File: src/rtl/palette_pkg.sv
// Shared types and default colour table for the palette LUT.
package palette_pkg;

  localparam int PAL_COLOR_W = 24;
  localparam int PAL_N_DEF   = 16;

  typedef logic [PAL_COLOR_W-1:0] color_t;

  typedef enum logic {
    INIT = 1'b0,
    RUN  = 1'b1
  } palette_state_e;

  localparam color_t DEFAULT_PALETTE [PAL_N_DEF] = '{
    24'hA056FF, 24'h00FF00, 24'h6700FF, 24'hFFA000,
    24'h0000FF, 24'h00FF00, 24'hFF0000, 24'hFFFFFF,
    24'h0000FF, 24'h00FF00, 24'hFF0000, 24'hFFFFFF,
    24'hFFFFFF, 24'hFFFFFF, 24'hFFFFFF, 24'hFFFFFF
  };

  function automatic color_t default_color(input int idx);
    if (idx >= 0 && idx < PAL_N_DEF) return DEFAULT_PALETTE[idx[3:0]];
    return '0;
  endfunction

endpackage

File: src/rtl/palette_rd_port.sv
// One registered palette read channel: range check plus same-cycle write forwarding.
module palette_rd_port #(
  parameter int COLOR_W = 24,
  parameter int DEPTH   = 16,
  parameter int IDX_W   = $clog2(DEPTH)
) (
  input  logic                          clk,
  input  logic                          rst_n,
  input  logic                          accept,
  input  logic [IDX_W-1:0]              idx,
  input  logic [DEPTH-1:0][COLOR_W-1:0] mem,
  input  logic                          wr_fire,
  input  logic [IDX_W-1:0]              wr_idx,
  input  logic [COLOR_W-1:0]            wr_data,
  output logic [COLOR_W-1:0]            data,
  output logic                          data_valid
);

  localparam logic [IDX_W:0] DEPTH_C = DEPTH[IDX_W:0];

  logic               in_range;
  logic               fwd;
  logic [COLOR_W-1:0] word;

  assign in_range = {1'b0, idx} < DEPTH_C;
  // An out-of-range write is discarded, so it must not forward either.
  assign fwd      = wr_fire && (wr_idx == idx) && in_range;
  assign word     = fwd ? wr_data : (in_range ? mem[idx] : '0);

  always_ff @(posedge clk or negedge rst_n) begin
    if (!rst_n) begin
      data       <= '0;
      data_valid <= 1'b0;
    end else begin
      data_valid <= accept;
      if (accept) data <= word;
    end
  end

endmodule

File: src/rtl/palette_lut.sv
// Reprogrammable colour palette with N_RD registered read channels and an init sequencer.
// Optional host write port enabled by defining PALETTE_WR_EN.
module palette_lut
  import palette_pkg::*;
#(
  parameter int COLOR_W = 24,
  parameter int DEPTH   = 16,
  parameter int IDX_W   = $clog2(DEPTH),
  parameter int N_RD    = 2
) (
  input  logic                    clk,
  input  logic                    rst_n,
  input  logic                    restore,
  output logic                    busy,
  input  logic [N_RD-1:0]         rd_valid,
  input  logic [N_RD*IDX_W-1:0]   rd_idx,
  output logic                    rd_ready,
  output logic [N_RD*COLOR_W-1:0] rd_data,
  output logic [N_RD-1:0]         rd_data_valid,
  input  logic                    wr_valid,
  input  logic [IDX_W-1:0]        wr_idx,
  input  logic [COLOR_W-1:0]      wr_data,
  output logic                    wr_ready
);

  localparam logic [IDX_W-1:0] LAST    = IDX_W'(DEPTH - 1);
  localparam logic [IDX_W:0]   DEPTH_C = DEPTH[IDX_W:0];

  palette_state_e               state_q, state_d;
  logic [IDX_W-1:0]             cnt_q, cnt_d;
  logic [DEPTH-1:0][COLOR_W-1:0] mem;
  logic                         accept_ok;
  logic                         wr_fire;
  logic                         wr_in_range;

  // Default table is stored MSB-aligned: narrower words drop LSBs, wider ones pad LSBs with zeros.
  function automatic logic [COLOR_W-1:0] fit_color(input color_t c);
    logic [COLOR_W+PAL_COLOR_W-1:0] wide;
    wide = {c, {COLOR_W{1'b0}}};
    return wide[COLOR_W+PAL_COLOR_W-1 -: COLOR_W];
  endfunction

  assign busy      = (state_q == INIT);
  assign rd_ready  = !busy;
  // The restore cycle itself accepts nothing, even though ready is still high.
  assign accept_ok = !busy && !restore;

`ifdef PALETTE_WR_EN
  assign wr_ready = !busy;
  assign wr_fire  = wr_valid && accept_ok;
`else
  logic unused_wr;
  assign wr_ready  = 1'b0;
  assign wr_fire   = 1'b0;
  assign unused_wr = wr_valid;
`endif

  assign wr_in_range = {1'b0, wr_idx} < DEPTH_C;

  always_ff @(posedge clk or negedge rst_n) begin
    if (!rst_n) begin
      state_q <= INIT;
      cnt_q   <= '0;
    end else begin
      state_q <= state_d;
      cnt_q   <= cnt_d;
    end
  end

  always_comb begin
    state_d = state_q;
    cnt_d   = cnt_q;
    case (state_q)
      INIT: begin
        cnt_d = cnt_q + 1'b1;
        if (cnt_q == LAST) begin
          state_d = RUN;
          cnt_d   = '0;
        end
      end
      RUN: begin
        if (restore) begin
          state_d = INIT;
          cnt_d   = '0;
        end
      end
      default: begin
        state_d = INIT;
        cnt_d   = '0;
      end
    endcase
  end

  // Storage is deliberately left unreset; the sequencer fills it after every reset.
  always_ff @(posedge clk) begin
    if (busy) mem[cnt_q] <= fit_color(default_color(int'(cnt_q)));
    else if (wr_fire && wr_in_range) mem[wr_idx] <= wr_data;
  end

  for (genvar k = 0; k < N_RD; k++) begin : g_rd
    palette_rd_port #(
      .COLOR_W (COLOR_W),
      .DEPTH   (DEPTH),
      .IDX_W   (IDX_W)
    ) u_rd (
      .clk        (clk),
      .rst_n      (rst_n),
      .accept     (rd_valid[k] && accept_ok),
      .idx        (rd_idx[k*IDX_W +: IDX_W]),
      .mem        (mem),
      .wr_fire    (wr_fire),
      .wr_idx     (wr_idx),
      .wr_data    (wr_data),
      .data       (rd_data[k*COLOR_W +: COLOR_W]),
      .data_valid (rd_data_valid[k])
    );
  end

endmodule

File: config.mk
export PLATFORM = ihp-sg13g2
export DESIGN_NAME = palette_lut
export DESIGN_NICKNAME = d
export VERILOG_FILES = /design/src/rtl/palette_pkg.sv /design/src/rtl/palette_rd_port.sv /design/src/rtl/palette_lut.sv
export SDC_FILE = /design/constraint.sdc
export NUM_CORES = 1
export LEC_CHECK = 0
export BUFFER_PORTS_ARGS = -buffer_cell sg13g2_buf_4
export CORE_ASPECT_RATIO = 0.9
export CORE_MARGIN = 20
export CORE_UTILIZATION = 57
export CTS_CLUSTER_DIAMETER = 30
export CTS_CLUSTER_SIZE = 5
export DETAILED_ROUTE_END_ITERATION = 12
export PLACE_DENSITY = 0.8
export SYNTH_ARGS = -nofsm -noshare
export SYNTH_HDL_FRONTEND = slang
export SYNTH_HIERARCHICAL = 1
export SYNTH_SLANG_ARGS = --single-unit
File: constraint.sdc
create_clock -name clk -period 1.4 [get_ports clk]
set_clock_uncertainty 0.2 [all_clocks]
set_input_delay 0.14 -clock clk [delete_from_list [all_inputs] [get_ports clk]]
set_output_delay 0.14 -clock clk [all_outputs]
set_load 0.01 [all_outputs]
=== Word-level counts from Yosys, hierarchy flattened ===
Memory sizes are Yosys's and may differ from the RTL's.
Cells that the tools add are included.

* Register bits after elaboration: 439
* Memory bits (read-only): 384
* Input bits: 42
* Output and inout port bits: 53
* Word-level logic and storage cells: 54
* Memories kept: 1

* $add $sub $neg: 1
* Magnitude comparators: 5
* Equality and inequality tests: 2
* Muxes and demuxes: 16
* Bitwise logic cells: 2
* Reductions and logical operators: 5

{| class="wikitable"
|+ Memory list
! name !! words !! width !! rd ports !! clocked after memory_dff !! write ports !! line !! text
|-
| (name not given) || 16 || 24 || 1 || 0 || 0 || palette_pkg.sv:22 || <nowiki>if (idx >= 0 && idx < PAL_N_DEF) return DEFAULT_PALETTE[idx[3:0]];</nowiki>
|}

{| class="wikitable"
|+ Operators with widths
! cell !! count
|-
| 384-bit bitwise mux || 1
|-
| 384-bit two-way mux || 1
|-
| 24-bit binary-select mux with 4-bit select || 2
|-
| 24-bit two-way mux || 5
|-
| 24-bit demux with 4-bit select || 1
|-
| 4-bit by 5-bit less-than comparator with 1-bit output (second input constant) || 3
|-
| 4-bit two-way mux || 2
|-
| 4-bit case mux with 2 select lines || 1
|-
| 5-bit >= comparator (second input constant) || 1
|-
| 4-bit NOT with 5-bit output || 1
|-
| 4-bit by 1-bit adder with 4-bit output (second input constant) || 1
|-
| 4-bit == test (second input constant) || 1
|-
| 4-bit by 1-bit >= comparator with 1-bit output (second input constant) || 1
|-
| 1-bit logical AND || 4
|-
| 1-bit two-way mux || 2
|-
| 2-bit inequality test (second input constant) || 1
|-
| 1-bit case mux with 2 select lines || 1
|-
| 1-bit logical NOT || 1
|-
| 1-bit NOT || 1
|}

=== Depth between registers and ports, before layout ===
Gate-level depths: netlist of run 1.

* Depth in word-level cells: 6
* Depth in mapped cells: 8
* Mapped depth without buffers: 5

=== By module ===
The synthesis of run 1 kept the hierarchy.

{| class="wikitable"
|+ By module, submodules not included
! module !! instances !! cells an instance !! area an instance (sq um) !! seq. area each (sq um)
|-
| palette_rd_port || 2 || 398 || 7745.1 || 1224.7
|-
| palette_lut || 1 || 319 || 8337.2 || 6515.5
|}

=== Worst setup path before layout of run 1 ===
OpenSTA, ideal clock, no wires.

* Path kind: register -> register
* Start point: register state_q
* End point: register g_rd[0].u_rd.data[10]
* Setup time: 131 ps
* Arrival time: 1152 ps
* Data required time: 1069 ps
* Slack: -83 ps
* Stages on the path, launching flop included: 9
* Buffers on the path: 3
* Clock period less this slack: 1483 ps
* Cell sequence: dfrbpq_1 -> buf_4 -> nor2b_1 -> and2_1 -> buf_1 -> inv_1 -> buf_1 -> a221oi_1 -> a221oi_1

* Cells in the longest elaborated chain, start to end: 2

{| class="wikitable"
|+ RTL lines
! element !! line !! text
|-
| start: declaration || palette_lut.sv:29 || <nowiki>palette_state_e state_q, state_d;</nowiki>
|-
| start signal: assignment || palette_lut.sv:65 || <nowiki>state_q <= state_d;</nowiki>
|-
| 1-bit logical AND || palette_lut.sv:46 || <nowiki>assign accept_ok = !busy && !restore;</nowiki>
|-
| 1-bit logical AND || palette_lut.sv:108 || <nowiki>.accept (rd_valid[k] && accept_ok),</nowiki>
|-
| end signal: assignment || palette_rd_port.sv:36 || <nowiki>if (accept) data <= word;</nowiki>
|-
| end: declaration || palette_rd_port.sv:15 || <nowiki>output logic [COLOR_W-1:0] data,</nowiki>
|}

Every way passes these cells.
A chain may end at the register's enable or synchronous reset.

=== Worst setup path after layout of run 1 ===
* Start point: input port rd_idx[1]
* End point: register g_rd[0].u_rd.data[14]

* Cells in the longest elaborated chain, start to end: 2

{| class="wikitable"
|+ RTL lines
! element !! line !! text
|-
| start: declaration || palette_lut.sv:16 || <nowiki>input logic [N_RD*IDX_W-1:0] rd_idx,</nowiki>
|-
| 24-bit binary-select mux with 4-bit select || palette_rd_port.sv:28 || <nowiki>assign word = fwd ? wr_data : (in_range ? mem[idx] : '0);</nowiki>
|-
| 24-bit two-way mux (implied by the code) || palette_rd_port.sv:28 ||
|}

Every way passes these cells. The select of a mux whose other input is x is not followed.

==> impl_metrics.tcl, run 1 <==
set metrics [dict create \
    grt_usage 0.137 \
    fanout_violations 1 \
    dpl.hpwl_mm 47.1 \
    synth_top_area_frac 0.376 \
    yosysSeqAreaShare 0.376 \
    vias_per_cell 7.43 \
    worst_slack_ps -10.0 \
    wl_mm 63.2 \
    place_inst 1523 \
    crit_path_max_incr_delay_ps 350 \
    fin_util 0.740 \
    drt_iter0_drc 1269 \
    cts_made_buffers 49 \
    h-tree-depth 5 \
    rr_worst_depth 7 \
    hold-worst-slack_ps 91.9 \
    gp_congestion 0.539 \
    cp.required_ps 1460 \
    synth_area_mm2 0.0238 \
    die_x_um 256 \
    peakVddDrop_uv 11200 \
    initial_core_util 0.586 \
    ys_top_cells_by_area "dfrbpq_1 38%, mux4_1 26%, mux2_1 7.2%" \
    nFillCells 1577 \
    holdPathStages 1 \
    design.portCount 95 \
    tapCellCount 0 \
    clockBufferDepth 3 \
    arrival_ps 1470 \
    r2r-start "state_q" \
    crit_path_end_kind "flop" \
    critPathKind "input pin to flop" \
    violations "max-fanout violations, negative setup slack" \
    period_share 1.01 \
    die_area_mm2 0.0598 \
    antenna_cells 0 \
    areaGrowthSynthToFinish_pct 26.2 \
    cap_violations 0 \
    synth.distinct_cells 37 \
    grt_pass1_wl_mm 92.4 \
    worst_pin_slew_ps 738 \
    hold_class "flop to flop" \
    rrSetupSlack_ps 20 \
    cts_tree "done" \
    num_vias 11800 \
    syn_inst 1115 \
    synth_top_area_cell "dfrbpq_1" \
    critPathBufInv 3 \
    grt_max_degree 34 \
    clkTransAtPathRegs_ps 30 \
    design.core.area_mm2 0.0406 \
    start_kind "input pin" \
    ys.warnings.count 5 \
    nNetsFinal 1625 \
    slew_viol_final 0 \
    synth_top_cells_by_count "183 x dfrbpq_1, 160 x mux4_1, 98 x nor2_1" \
    crit_fanout 7 \
    cp_slowest_cell "dlygate4sd3_1" \
    port_buffers 92 \
    p_leak_uw 0.940 \
    drc 0 \
    crit_chain "dlygate4sd3_1 > buf_4 > buf_2 > mux4_1 > a22oi_1 > a221oi_1 > nand3b_1" \
    first_global_vias 11600 \
    finalSetupViolCount 1 \
    outcome "finished, violations left" \
    ys.flop_type "dfrbpq_1" \
    cts.sink_count 183 \
    holdPathEnd "mem[119]" \
    clk_latency_ps 380 \
    layout-drive-gt1-share 0.211 \
    grt_antenna_before_repair 0 \
    slew_headroom 0.706 \
    max_freq_mhz 709 \
    ys_ff_latch 183 \
    crit_family "buffers and inverters" \
    ant_nets 0 \
    post_layout_nonfiller_instances 1590 \
    path_depth 7 \
    timing_hold_violations_final 0 \
    wl_per_cell_um 39.7 \
    power_density_mw_per_mm2 691 \
    drtPass1Iterations 5 \
    reg2reg_to "g_rd[1].u_rd/data[23]" \
    period_minus_slack_ps 1410 \
    cts_root_buffer "buf_8" \
    rows 50 \
    postSynthAreaPerCell_um2 21.4 \
    die_h_um 234 \
    rsz0062_at_grt "true" \
    hp-start "mem[119]" \
    grt-ovfl-total 0 \
    synth_most_common_cell "dfrbpq_1" \
]
-- worst max-delay path by stage --
stage          startpoint                     to  slack [ps]
5_1_grt          mem[271]   g_rd[1].u_rd/data[1]         -30
6_report        rd_idx[1]  g_rd[0].u_rd/data[14]         -10
3_5_place_dp    rd_idx[4]  g_rd[1].u_rd/data[15]        -310
2_1_floorplan     state_q  g_rd[1].u_rd/data[14]          20
4_1_cts          mem[271]   g_rd[1].u_rd/data[1]           1
3_3_place_gp    rd_idx[6]   g_rd[1].u_rd/data[1]         -70
-- registers in the layout (all words and copies together) (netlist names) --
name	cells
g_rd.u_rd/data_valid	2
g_rd.u_rd/data	48
mem	128
cnt_q	4
state_q	1
-- report_power, final --
group,internal [uW],switching (uW),total (uW)
Sequential,8770,1020,9790
Combinational,3120,2640,5760
Clock,3410,1830,5240
-- layout by cell type (no fill, tap or decap), types with 28 or more instances in the layout --
cell type,instances
dfrbpq_1,170
mux4_1,160
buf_1,145
tiehi,128
buf_4,121
nor2_1,98
mux2_1,94
buf_2,83
a221oi_1,80
buf_8,74
or2_1,57
inv_1,46
and2_1,39
nor3_1,34
or4_1,32
a22oi_1,32
nand2b_1,28
buf_16,28
-- what timing repair did --
action,in CTS,in global routing
setup buffers,0,4
hold endpoints to repair,35,0
resized for setup,1,34
endpoints found under the setup margin,1,28
pin swaps,0,8
hold buffers,5,0
-- per-stage QoR --
| stage | setup TNS [ps] | total power [uW] | setup WS, ps | instance area [um2] |
|---|---|---|---|---|
| 2_1_floorplan | 0 | 12700 | 15.2 | 24800 |
| 4_1_cts | 0 | 20600 | 1.17 | 29900 |
| 5_1_grt | -80.0 | 21500 | -29.1 | 30100 |
| 3_3_place_gp | -1230 | 15000 | -71.7 | 28300 |
| 3_5_place_dp | -3330 | 15300 | -308 | 28300 |
| 6_report | -10.0 | 20800 | -10.0 | 30100 |
-- logic make-up (layout without fill, tap and decap cells) --
| logic type | Yosys count | in the layout | share of synthesized area |
|---|---|---|---|
| AND/OR/NAND/NOR | 395 | 395 | 0.157 |
| AO/OA/AOI/OAI | 115 | 115 | 0.0646 |
| flip-flops | 183 | 183 | 0.376 |
| other | 2 | 131 | 0.000609 |
| multiplexers | 254 | 254 | 0.327 |
| XOR/XNOR | 9 | 9 | 0.00548 |
| buffers and inverters | 157 | 503 | 0.0684 |
-- layout make-up --
| type | count | area (um2) | share of cell area |
|---|---|---|---|
| flip-flops and latches | 183 | 8990 | 0.299 |
| tie cells | 131 | 951 | 0.0316 |
| multi-input cells | 773 | 13200 | 0.440 |
| clock inverters | 9 | 49.0 | 0.00163 |
| inverters | 38 | 209 | 0.00694 |
| repair buffers | 407 | 5150 | 0.171 |
| clock buffers | 49 | 1500 | 0.0500 |
-- layer usage --
| metal | share of wire | routed length (um) | vias to the layer above | global-route usage |
|---|---|---|---|---|
| Metal1 | - | - | 5454 | - |
| Metal2 | 0.47 | 30000 | 5627 | 0.331 |
| Metal3 | 0.45 | 28400 | 716 | 0.219 |
| Metal4 | 0.072 | 4560 | 23 | 0.00919 |
| Metal5 | 0.0038 | 241 | - | 0 |
(Power assumes the default switching activity.)
==> run 2: changes to the inputs <==
- CORE_UTILIZATION: 57 -> 52
- PLACE_DENSITY: 0.8 -> 0.78
- SYNTH_HIERARCHICAL: 1 -> default
==> run 2 against run 1 <==
The flow finishes with violations (max-fanout violations). Core utilization decreased by 6.7 points. Non-clock buffer count is 274 lower. Clock power decreased by 6.3%. First-iteration DRC count is 72% lower. Sequential power shrank 19%. Worst hold slack worse by 59 ps. Cell count down 49%. Flip-flop and latch count down 32. Synthesized area is 44% lower. Clock-buffer cell count did not move. Die area fell by 33%. Largest cell class is now sequential cells.
==> impl_metrics.tcl, run 2 <==
set metrics [dict create \
    wl_mm 27.3 \
    grt_usage 0.0923 \
    clkTransAtPathRegs_ps 30 \
    ys.flop_type "dfrbpq_1" \
    rows 39 \
    reg.largest.list "mem (128), g_rd.u_rd.data (16), cnt_q (4)" \
    critPathKind "flop to flop" \
    cts_root_buffer "buf_8" \
    post_layout_nonfiller_instances 815 \
    p_sw_uw 3510 \
    timing_hold_violations_final 0 \
    nNetsFinal 850 \
    violations "max-fanout violations" \
    largest_reg_flops 128 \
    first_global_vias 5236 \
    swShare 0.222 \
    slew_headroom 0.891 \
    grt-ovfl-total 0 \
    synth.distinct_cells 29 \
    cts.sink_count 151 \
    place_inst 748 \
    ant_nets 0 \
    period_minus_slack_ps 1350 \
    clk_latency_ps 370 \
    design.portCount 95 \
    design.core.area_mm2 0.0248 \
    die_x_um 209 \
    initial_core_util 0.537 \
    drc 0 \
    die_h_um 192 \
    power.share.clock 0.310 \
    fanout_violations 1 \
    num_vias 4928 \
    synth_most_common_cell "dfrbpq_1" \
    synth_top_area_cell "dfrbpq_1" \
    setup_tns_ps 0 \
    cts_made_buffers 49 \
    worst_pin_slew_ps 273 \
    hold_class "input pin to flop" \
    antenna_cells 0 \
    dpl.hpwl_mm 20.6 \
    synth_top_area_frac 0.555 \
    ys_ff_latch 151 \
    ys_top_cells_by_area "dfrbpq_1 55%, mux4_1 17%, mux2_1 4.2%" \
    postSynthAreaPerCell_um2 23.5 \
    finalSetupViolCount 0 \
    synth_area_mm2 0.0133 \
    areaGrowthSynthToFinish_pct 25.4 \
    ys.warnings.count 1 \
    crit_path_end_kind "flop" \
    layout-drive-gt1-share 0.202 \
    largest_register "mem" \
    p_seq_frac 0.501 \
    final_common_cell "dfrbpq_1" \
    crit_fanout 3 \
    power_density_mw_per_mm2 946 \
    clockBufferDepth 3 \
    vias_per_cell 6.05 \
    cap_violations 0 \
    rsz0062_at_grt "false" \
    syn_inst 568 \
    arrival_ps 1390 \
    internal_power_uw 12300 \
    grt_antenna_before_repair 0 \
    multi_input_area_mm2 0.00508 \
    port_buffers 64 \
    drtPass1Iterations 6 \
    h-tree-depth 5 \
    max_freq_mhz 741 \
    p_leak_uw 0.653 \
    cp.required_ps 1440 \
    wl_per_cell_um 33.6 \
    power_frac_comb 0.189 \
    grt_pass1_wl_mm 40.7 \
    regArea_mm2 0.00741 \
    cts_tree "done" \
    slew_viol_final 0 \
    drt_iter0_drc 360 \
    synth_top_cells_by_count "151 x dfrbpq_1, 58 x mux4_1, 48 x or2_1" \
    grt_max_degree 17 \
    tapCellCount 0 \
    yosysSeqAreaShare 0.555 \
    start_kind "flop" \
    finalPower_uw 15800 \
    gp_congestion 0.476 \
    outcome "finished, violations left" \
    layout_common_cells "145 x dfrbpq_1, 128 x tiehi, 67 x buf_4" \
    peakVddDrop_uv 11400 \
    period_share 0.964 \
    die_area_mm2 0.0401 \
    nFillCells 1070 \
]
==> run 2: cell count changes after synthesis, sizes merged, moves of 36 or more <==
| cell | previous run | this run |
|---|---|---|
| buf | 119 | 71 |
| a221oi | 80 | 0 |
| nor3 | 38 | 2 |
| nor2 | 102 | 18 |
| mux4 | 160 | 58 |
| mux2 | 94 | 31 |
==> run 2: power groups by stage <==
stage | sequential, uW | combinational (uW) | clock [uW]
6_report | 7910 | 2990 | 4910
3_5_place_dp | 7930 | 2940 | 0
5_1_grt | 8020 | 3190 | 5150
2_1_floorplan | 7670 | 1950 | 0
3_3_place_gp | 7850 | 2860 | 0
4_1_cts | 7900 | 2990 | 4930
==> run 2: final timing paths <==
kind,startpoint,endpoint,slack [ps],cells past startpoint
max,mem[199],g_rd[0].u_rd.data[7],50,5
min,rd_valid[0],g_rd[0].u_rd.data[15],30,5
max reg2reg,mem[199],g_rd[0].u_rd.data[7],50,5
min reg2reg,mem[203],mem[203],90,1
max in group asynchronous,rst_n,g_rd[1].u_rd.data[7],490,3
min in group asynchronous,rst_n,g_rd[1].u_rd.data_valid,170,2
==> run 2: layout make-up <==
class,count,share of cell area
sequential,151,0.443
multi-input combinational,335,0.304
timing repair buffer,133,0.101
clock buffer,49,0.0900
tie,129,0.0560
clock inverter,9,0.00293
inverter,9,0.00293
==> run 2: timing repair <==
item,4_1_cts,5_1_grt
hold buffers,9,0
setup buffers,0,0
gates resized for setup,0,6
endpoints found under the setup margin,0,1
hold endpoints to repair,32,0
==> run 2: critical path, cell delays in order, from the launching register on <==
cell and delay, ps:
dfrbpq_1 210, mux4_1 180, mux2_1 100, nand2_1 50, dlygate4sd3_1 390, o21ai_1 90
==> run 2: routing by layer <==
metal,global-route usage,wire [um],up-vias
Metal3,0.148,11900,120
Metal2,0.229,14600,2305
Metal1,-,-,2500
Metal5,0,6,-
Metal4,0.000111,842,3
==> run 2: per-stage QoR <==
step	utilization	setup slack (ps)	hold WS, ps	area (um2)
2_1_floorplan	-	295	37.0	14300
3_3_place_gp	0.604	78.9	74.2	15000
3_5_place_dp	0.604	58.6	77.6	15000
4_1_cts	0.673	67.6	12.8	16700
5_1_grt	0.673	0.591	37.4	16700
6_report	0.673	49.8	32.7	16700
==> run 2: cell families (layout without fill, tap and decap cells) <==
group | after synthesis | count (layout) | synth area share
and+or+nand+nor | 198 | 198 | 0.138
muxes | 89 | 89 | 0.208
DFF | 151 | 151 | 0.555
AOI/OAI and AO/OA | 48 | 48 | 0.0349
other | 2 | 129 | 0.00109
buffers and inverters | 80 | 200 | 0.0631
==> run 3: changes to the inputs <==
- ABC_AREA: default -> 1
- CORE_UTILIZATION: 52 -> 54
- GPL_ROUTABILITY_DRIVEN: default -> 0
- PLACE_DENSITY: 0.78 -> 0.79
==> run 3 against run 2 <==
Critical endpoint is now g_rd[1].u_rd.data_valid. The run still ends with max-fanout violations unresolved. Maximum frequency is 5.4% higher. Synthesized area is 17% higher. Via count is 52% higher. Die area is 10% higher. Global-route usage is 0.79 points higher.
==> impl_metrics.tcl, run 3 <==
set metrics [dict create \
    clockBufferDepth 3 \
    cts_root_buffer "buf_8" \
    die_area_mm2 0.0441 \
    grt_antenna_before_repair 0 \
    hold-worst-slack_ps 28.9 \
    arrival_ps 1330 \
    endpoint "g_rd[1].u_rd.data_valid" \
    finalSetupViolCount 0 \
    nFillCells 1371 \
    largest_register "mem" \
    r2r-start "state_q" \
    cts_tree "done" \
    power.share.clock 0.304 \
    ys.flop_type "dfrbpq_1" \
    post-cts-setup-buffers 0 \
    reg.largest.list "mem (128), g_rd.u_rd.data (16), cnt_q (4)" \
    layout-drive-gt1-share 0.142 \
    ys.warnings.count 1 \
    grt-ovfl-total 0 \
    slew_headroom 0.903 \
    initial_core_util 0.564 \
    peakVddDrop_uv 15900 \
    ant_nets 0 \
    swShare 0.246 \
    violations "max-fanout violations" \
    reg2reg_to "g_rd[1].u_rd.data_valid" \
    tapCellCount 0 \
    p_leak_uw 0.691 \
    dpl.hpwl_mm 25.1 \
    die_x_um 219 \
    power_density_mw_per_mm2 875 \
    yosysSeqAreaShare 0.474 \
    p_seq_frac 0.487 \
    die_h_um 201 \
    power_frac_comb 0.209 \
    p_sw_uw 4000 \
    num_vias 7506 \
    syn_inst 1105 \
    rows 41 \
    cts_made_buffers 49 \
    areaGrowthSynthToFinish_pct 19.3 \
    rsz0062_at_grt "false" \
    final_common_cell "nand2_1" \
    antenna_cells 0 \
    grt_max_degree 17 \
    drtPass1Iterations 4 \
    synth_top_area_frac 0.474 \
    holdPathStages 7 \
    critPathKind "flop to flop" \
    ys_top_cells_by_area "dfrbpq_1 47%, nand2_1 20%, nand3_1 10%" \
    cp.required_ps 1450 \
    vias_per_cell 5.49 \
    h-tree-depth 5 \
    crit_fanout 7 \
    cap_violations 0 \
    cts.sink_count 151 \
    crit_path_end_kind "flop" \
    period_minus_slack_ps 1280 \
    period_share 0.915 \
    nNetsFinal 1403 \
    internal_power_uw 12300 \
    port_buffers 64 \
    ys_ff_latch 151 \
    first_global_vias 7463 \
    rrSetupSlack_ps 120 \
    max_freq_mhz 781 \
    slew_viol_final 0 \
    worstSetupStartpoint "state_q" \
    drc 0 \
    cp_slowest_cell "dlygate4sd3_1" \
    synth.distinct_cells 23 \
    outcome "finished, violations left" \
    synth_most_common_cell "nand2_1" \
    clkTransAtPathRegs_ps 30 \
    cpMostUsedCell "inv_4" \
    path_depth 5 \
    place_area_mm2 0.0169 \
    largest_reg_flops 128 \
    clk_latency_ps 370 \
    wl_per_cell_um 23.8 \
    design.portCount 95 \
    design.core.area_mm2 0.0277 \
    grt_pass1_wl_mm 50.4 \
    crit_family "buffers and inverters" \
    drt_iter0_drc 453 \
    synth_top_cells_by_count "433 x nand2_1, 176 x nand3_1, 151 x dfrbpq_1" \
    crit_path_max_incr_delay_ps 370 \
    start_kind "flop" \
    layout_common_cells "433 x nand2_1, 176 x nand3_1, 150 x dfrbpq_1" \
    hold_class "input pin to flop" \
    timing_hold_violations_final 0 \
    fin_util 0.672 \
    wl_mm 32.5 \
    fanout_violations 1 \
    synth_area_mm2 0.0156 \
    rr_worst_depth 5 \
    final_area_mm2 0.0186 \
    postSynthAreaPerCell_um2 14.1 \
    critPathBufInv 3 \
    synth_top_area_cell "dfrbpq_1" \
    crit_chain "inv_4 > nor2_2 > nand2_1 > inv_4 > dlygate4sd3_1" \
    grt_usage 0.100 \
    worst_pin_slew_ps 243 \
]
## run 3: cell types whose count changed in the layout (fill, tap and decap cells not counted), sizes merged, moves of 23 or more
cell	before	now
and2	32	0
buf	173	209
inv	18	121
mux2	31	0
mux4	58	0
nand2	12	450
nand3	6	176
nor2	18	51
o21ai	30	7
or2	48	0
## run 3: worst min path at each step
stage | from | to | slack (ps)
after floorplan | rst_n | cnt_q[0] | 40
after global placement | mem[140] | mem[140] | 80
after detailed placement | mem[116] | mem[116] | 80
after CTS | rd_idx[5] | g_rd[1].u_rd.data[23] | 3
after global routing | rd_idx[5] | g_rd[1].u_rd.data[23] | 40
final | rd_idx[5] | g_rd[1].u_rd.data[23] | 30
## run 3: power by group through the flow
| stage | Combinational (uW) | Clock [uW] | Sequential [uW] |
|---|---|---|---|
| 6_report | 3400 | 4940 | 7930 |
| 5_1_grt | 3760 | 5170 | 8020 |
| 4_1_cts | 3400 | 4960 | 7920 |
| 3_5_place_dp | 3350 | 0 | 7960 |
| 3_3_place_gp | 3240 | 0 | 7940 |
| 2_1_floorplan | 2130 | 0 | 7820 |
## run 3: what timing repair did
item,in CTS,in global routing
hold endpoints to repair,36,0
hold buffers,8,0
resized for setup,0,1
setup endpoints to repair,0,5
## run 3: worst register-to-register path, delay by kind of cell, from the launching register on
kind / cells / stage delay, ps
buffers and inverters: 3 / 470
DFF: 1 / 250
and+or+nand+nor: 2 / 240
## run 3: metal layers
metal | wire length [um] | GRT usage
Metal5 | 117 | 0.00134
Metal4 | 1510 | 0.00256
Metal3 | 13400 | 0.150
Metal2 | 17500 | 0.261
## run 3: per-stage QoR
| stage | worst slack [ps] | power [uW] | setup TNS (ps) | cells |
|---|---|---|---|---|
| final | 119 | 16300 | 0 | 1368 |
| after global routing | 51.3 | 16900 | 0 | 1368 |
| after CTS | 64.8 | 16300 | 0 | 1368 |
| after detailed placement | -84.8 | 11300 | -258 | 1302 |
| after global placement | 62.3 | 11200 | 0 | 1301 |
| after floorplan | 375 | 9950 | 0 | 1232 |
## run 3: cell families after synthesis
family                 count (synthesis)  synth area share
AO/OA/AOI/OAI                         16           0.00931
other                                  2          0.000931
AND/OR/NAND/NOR                      734             0.375
buffers and inverters                202             0.140
flip-flops                           151             0.474
## run 3: layout make-up
type                    instances  area [um2]  share of cell area
clock inverters                 9        49.0             0.00263
inverters                     112         682              0.0367
clock buffers                  49        1500              0.0809
repair buffers                168        2030               0.109
flip-flops and latches        151        7400               0.398
tie cells                     129         936              0.0503
multi-input cells             750        6000               0.323
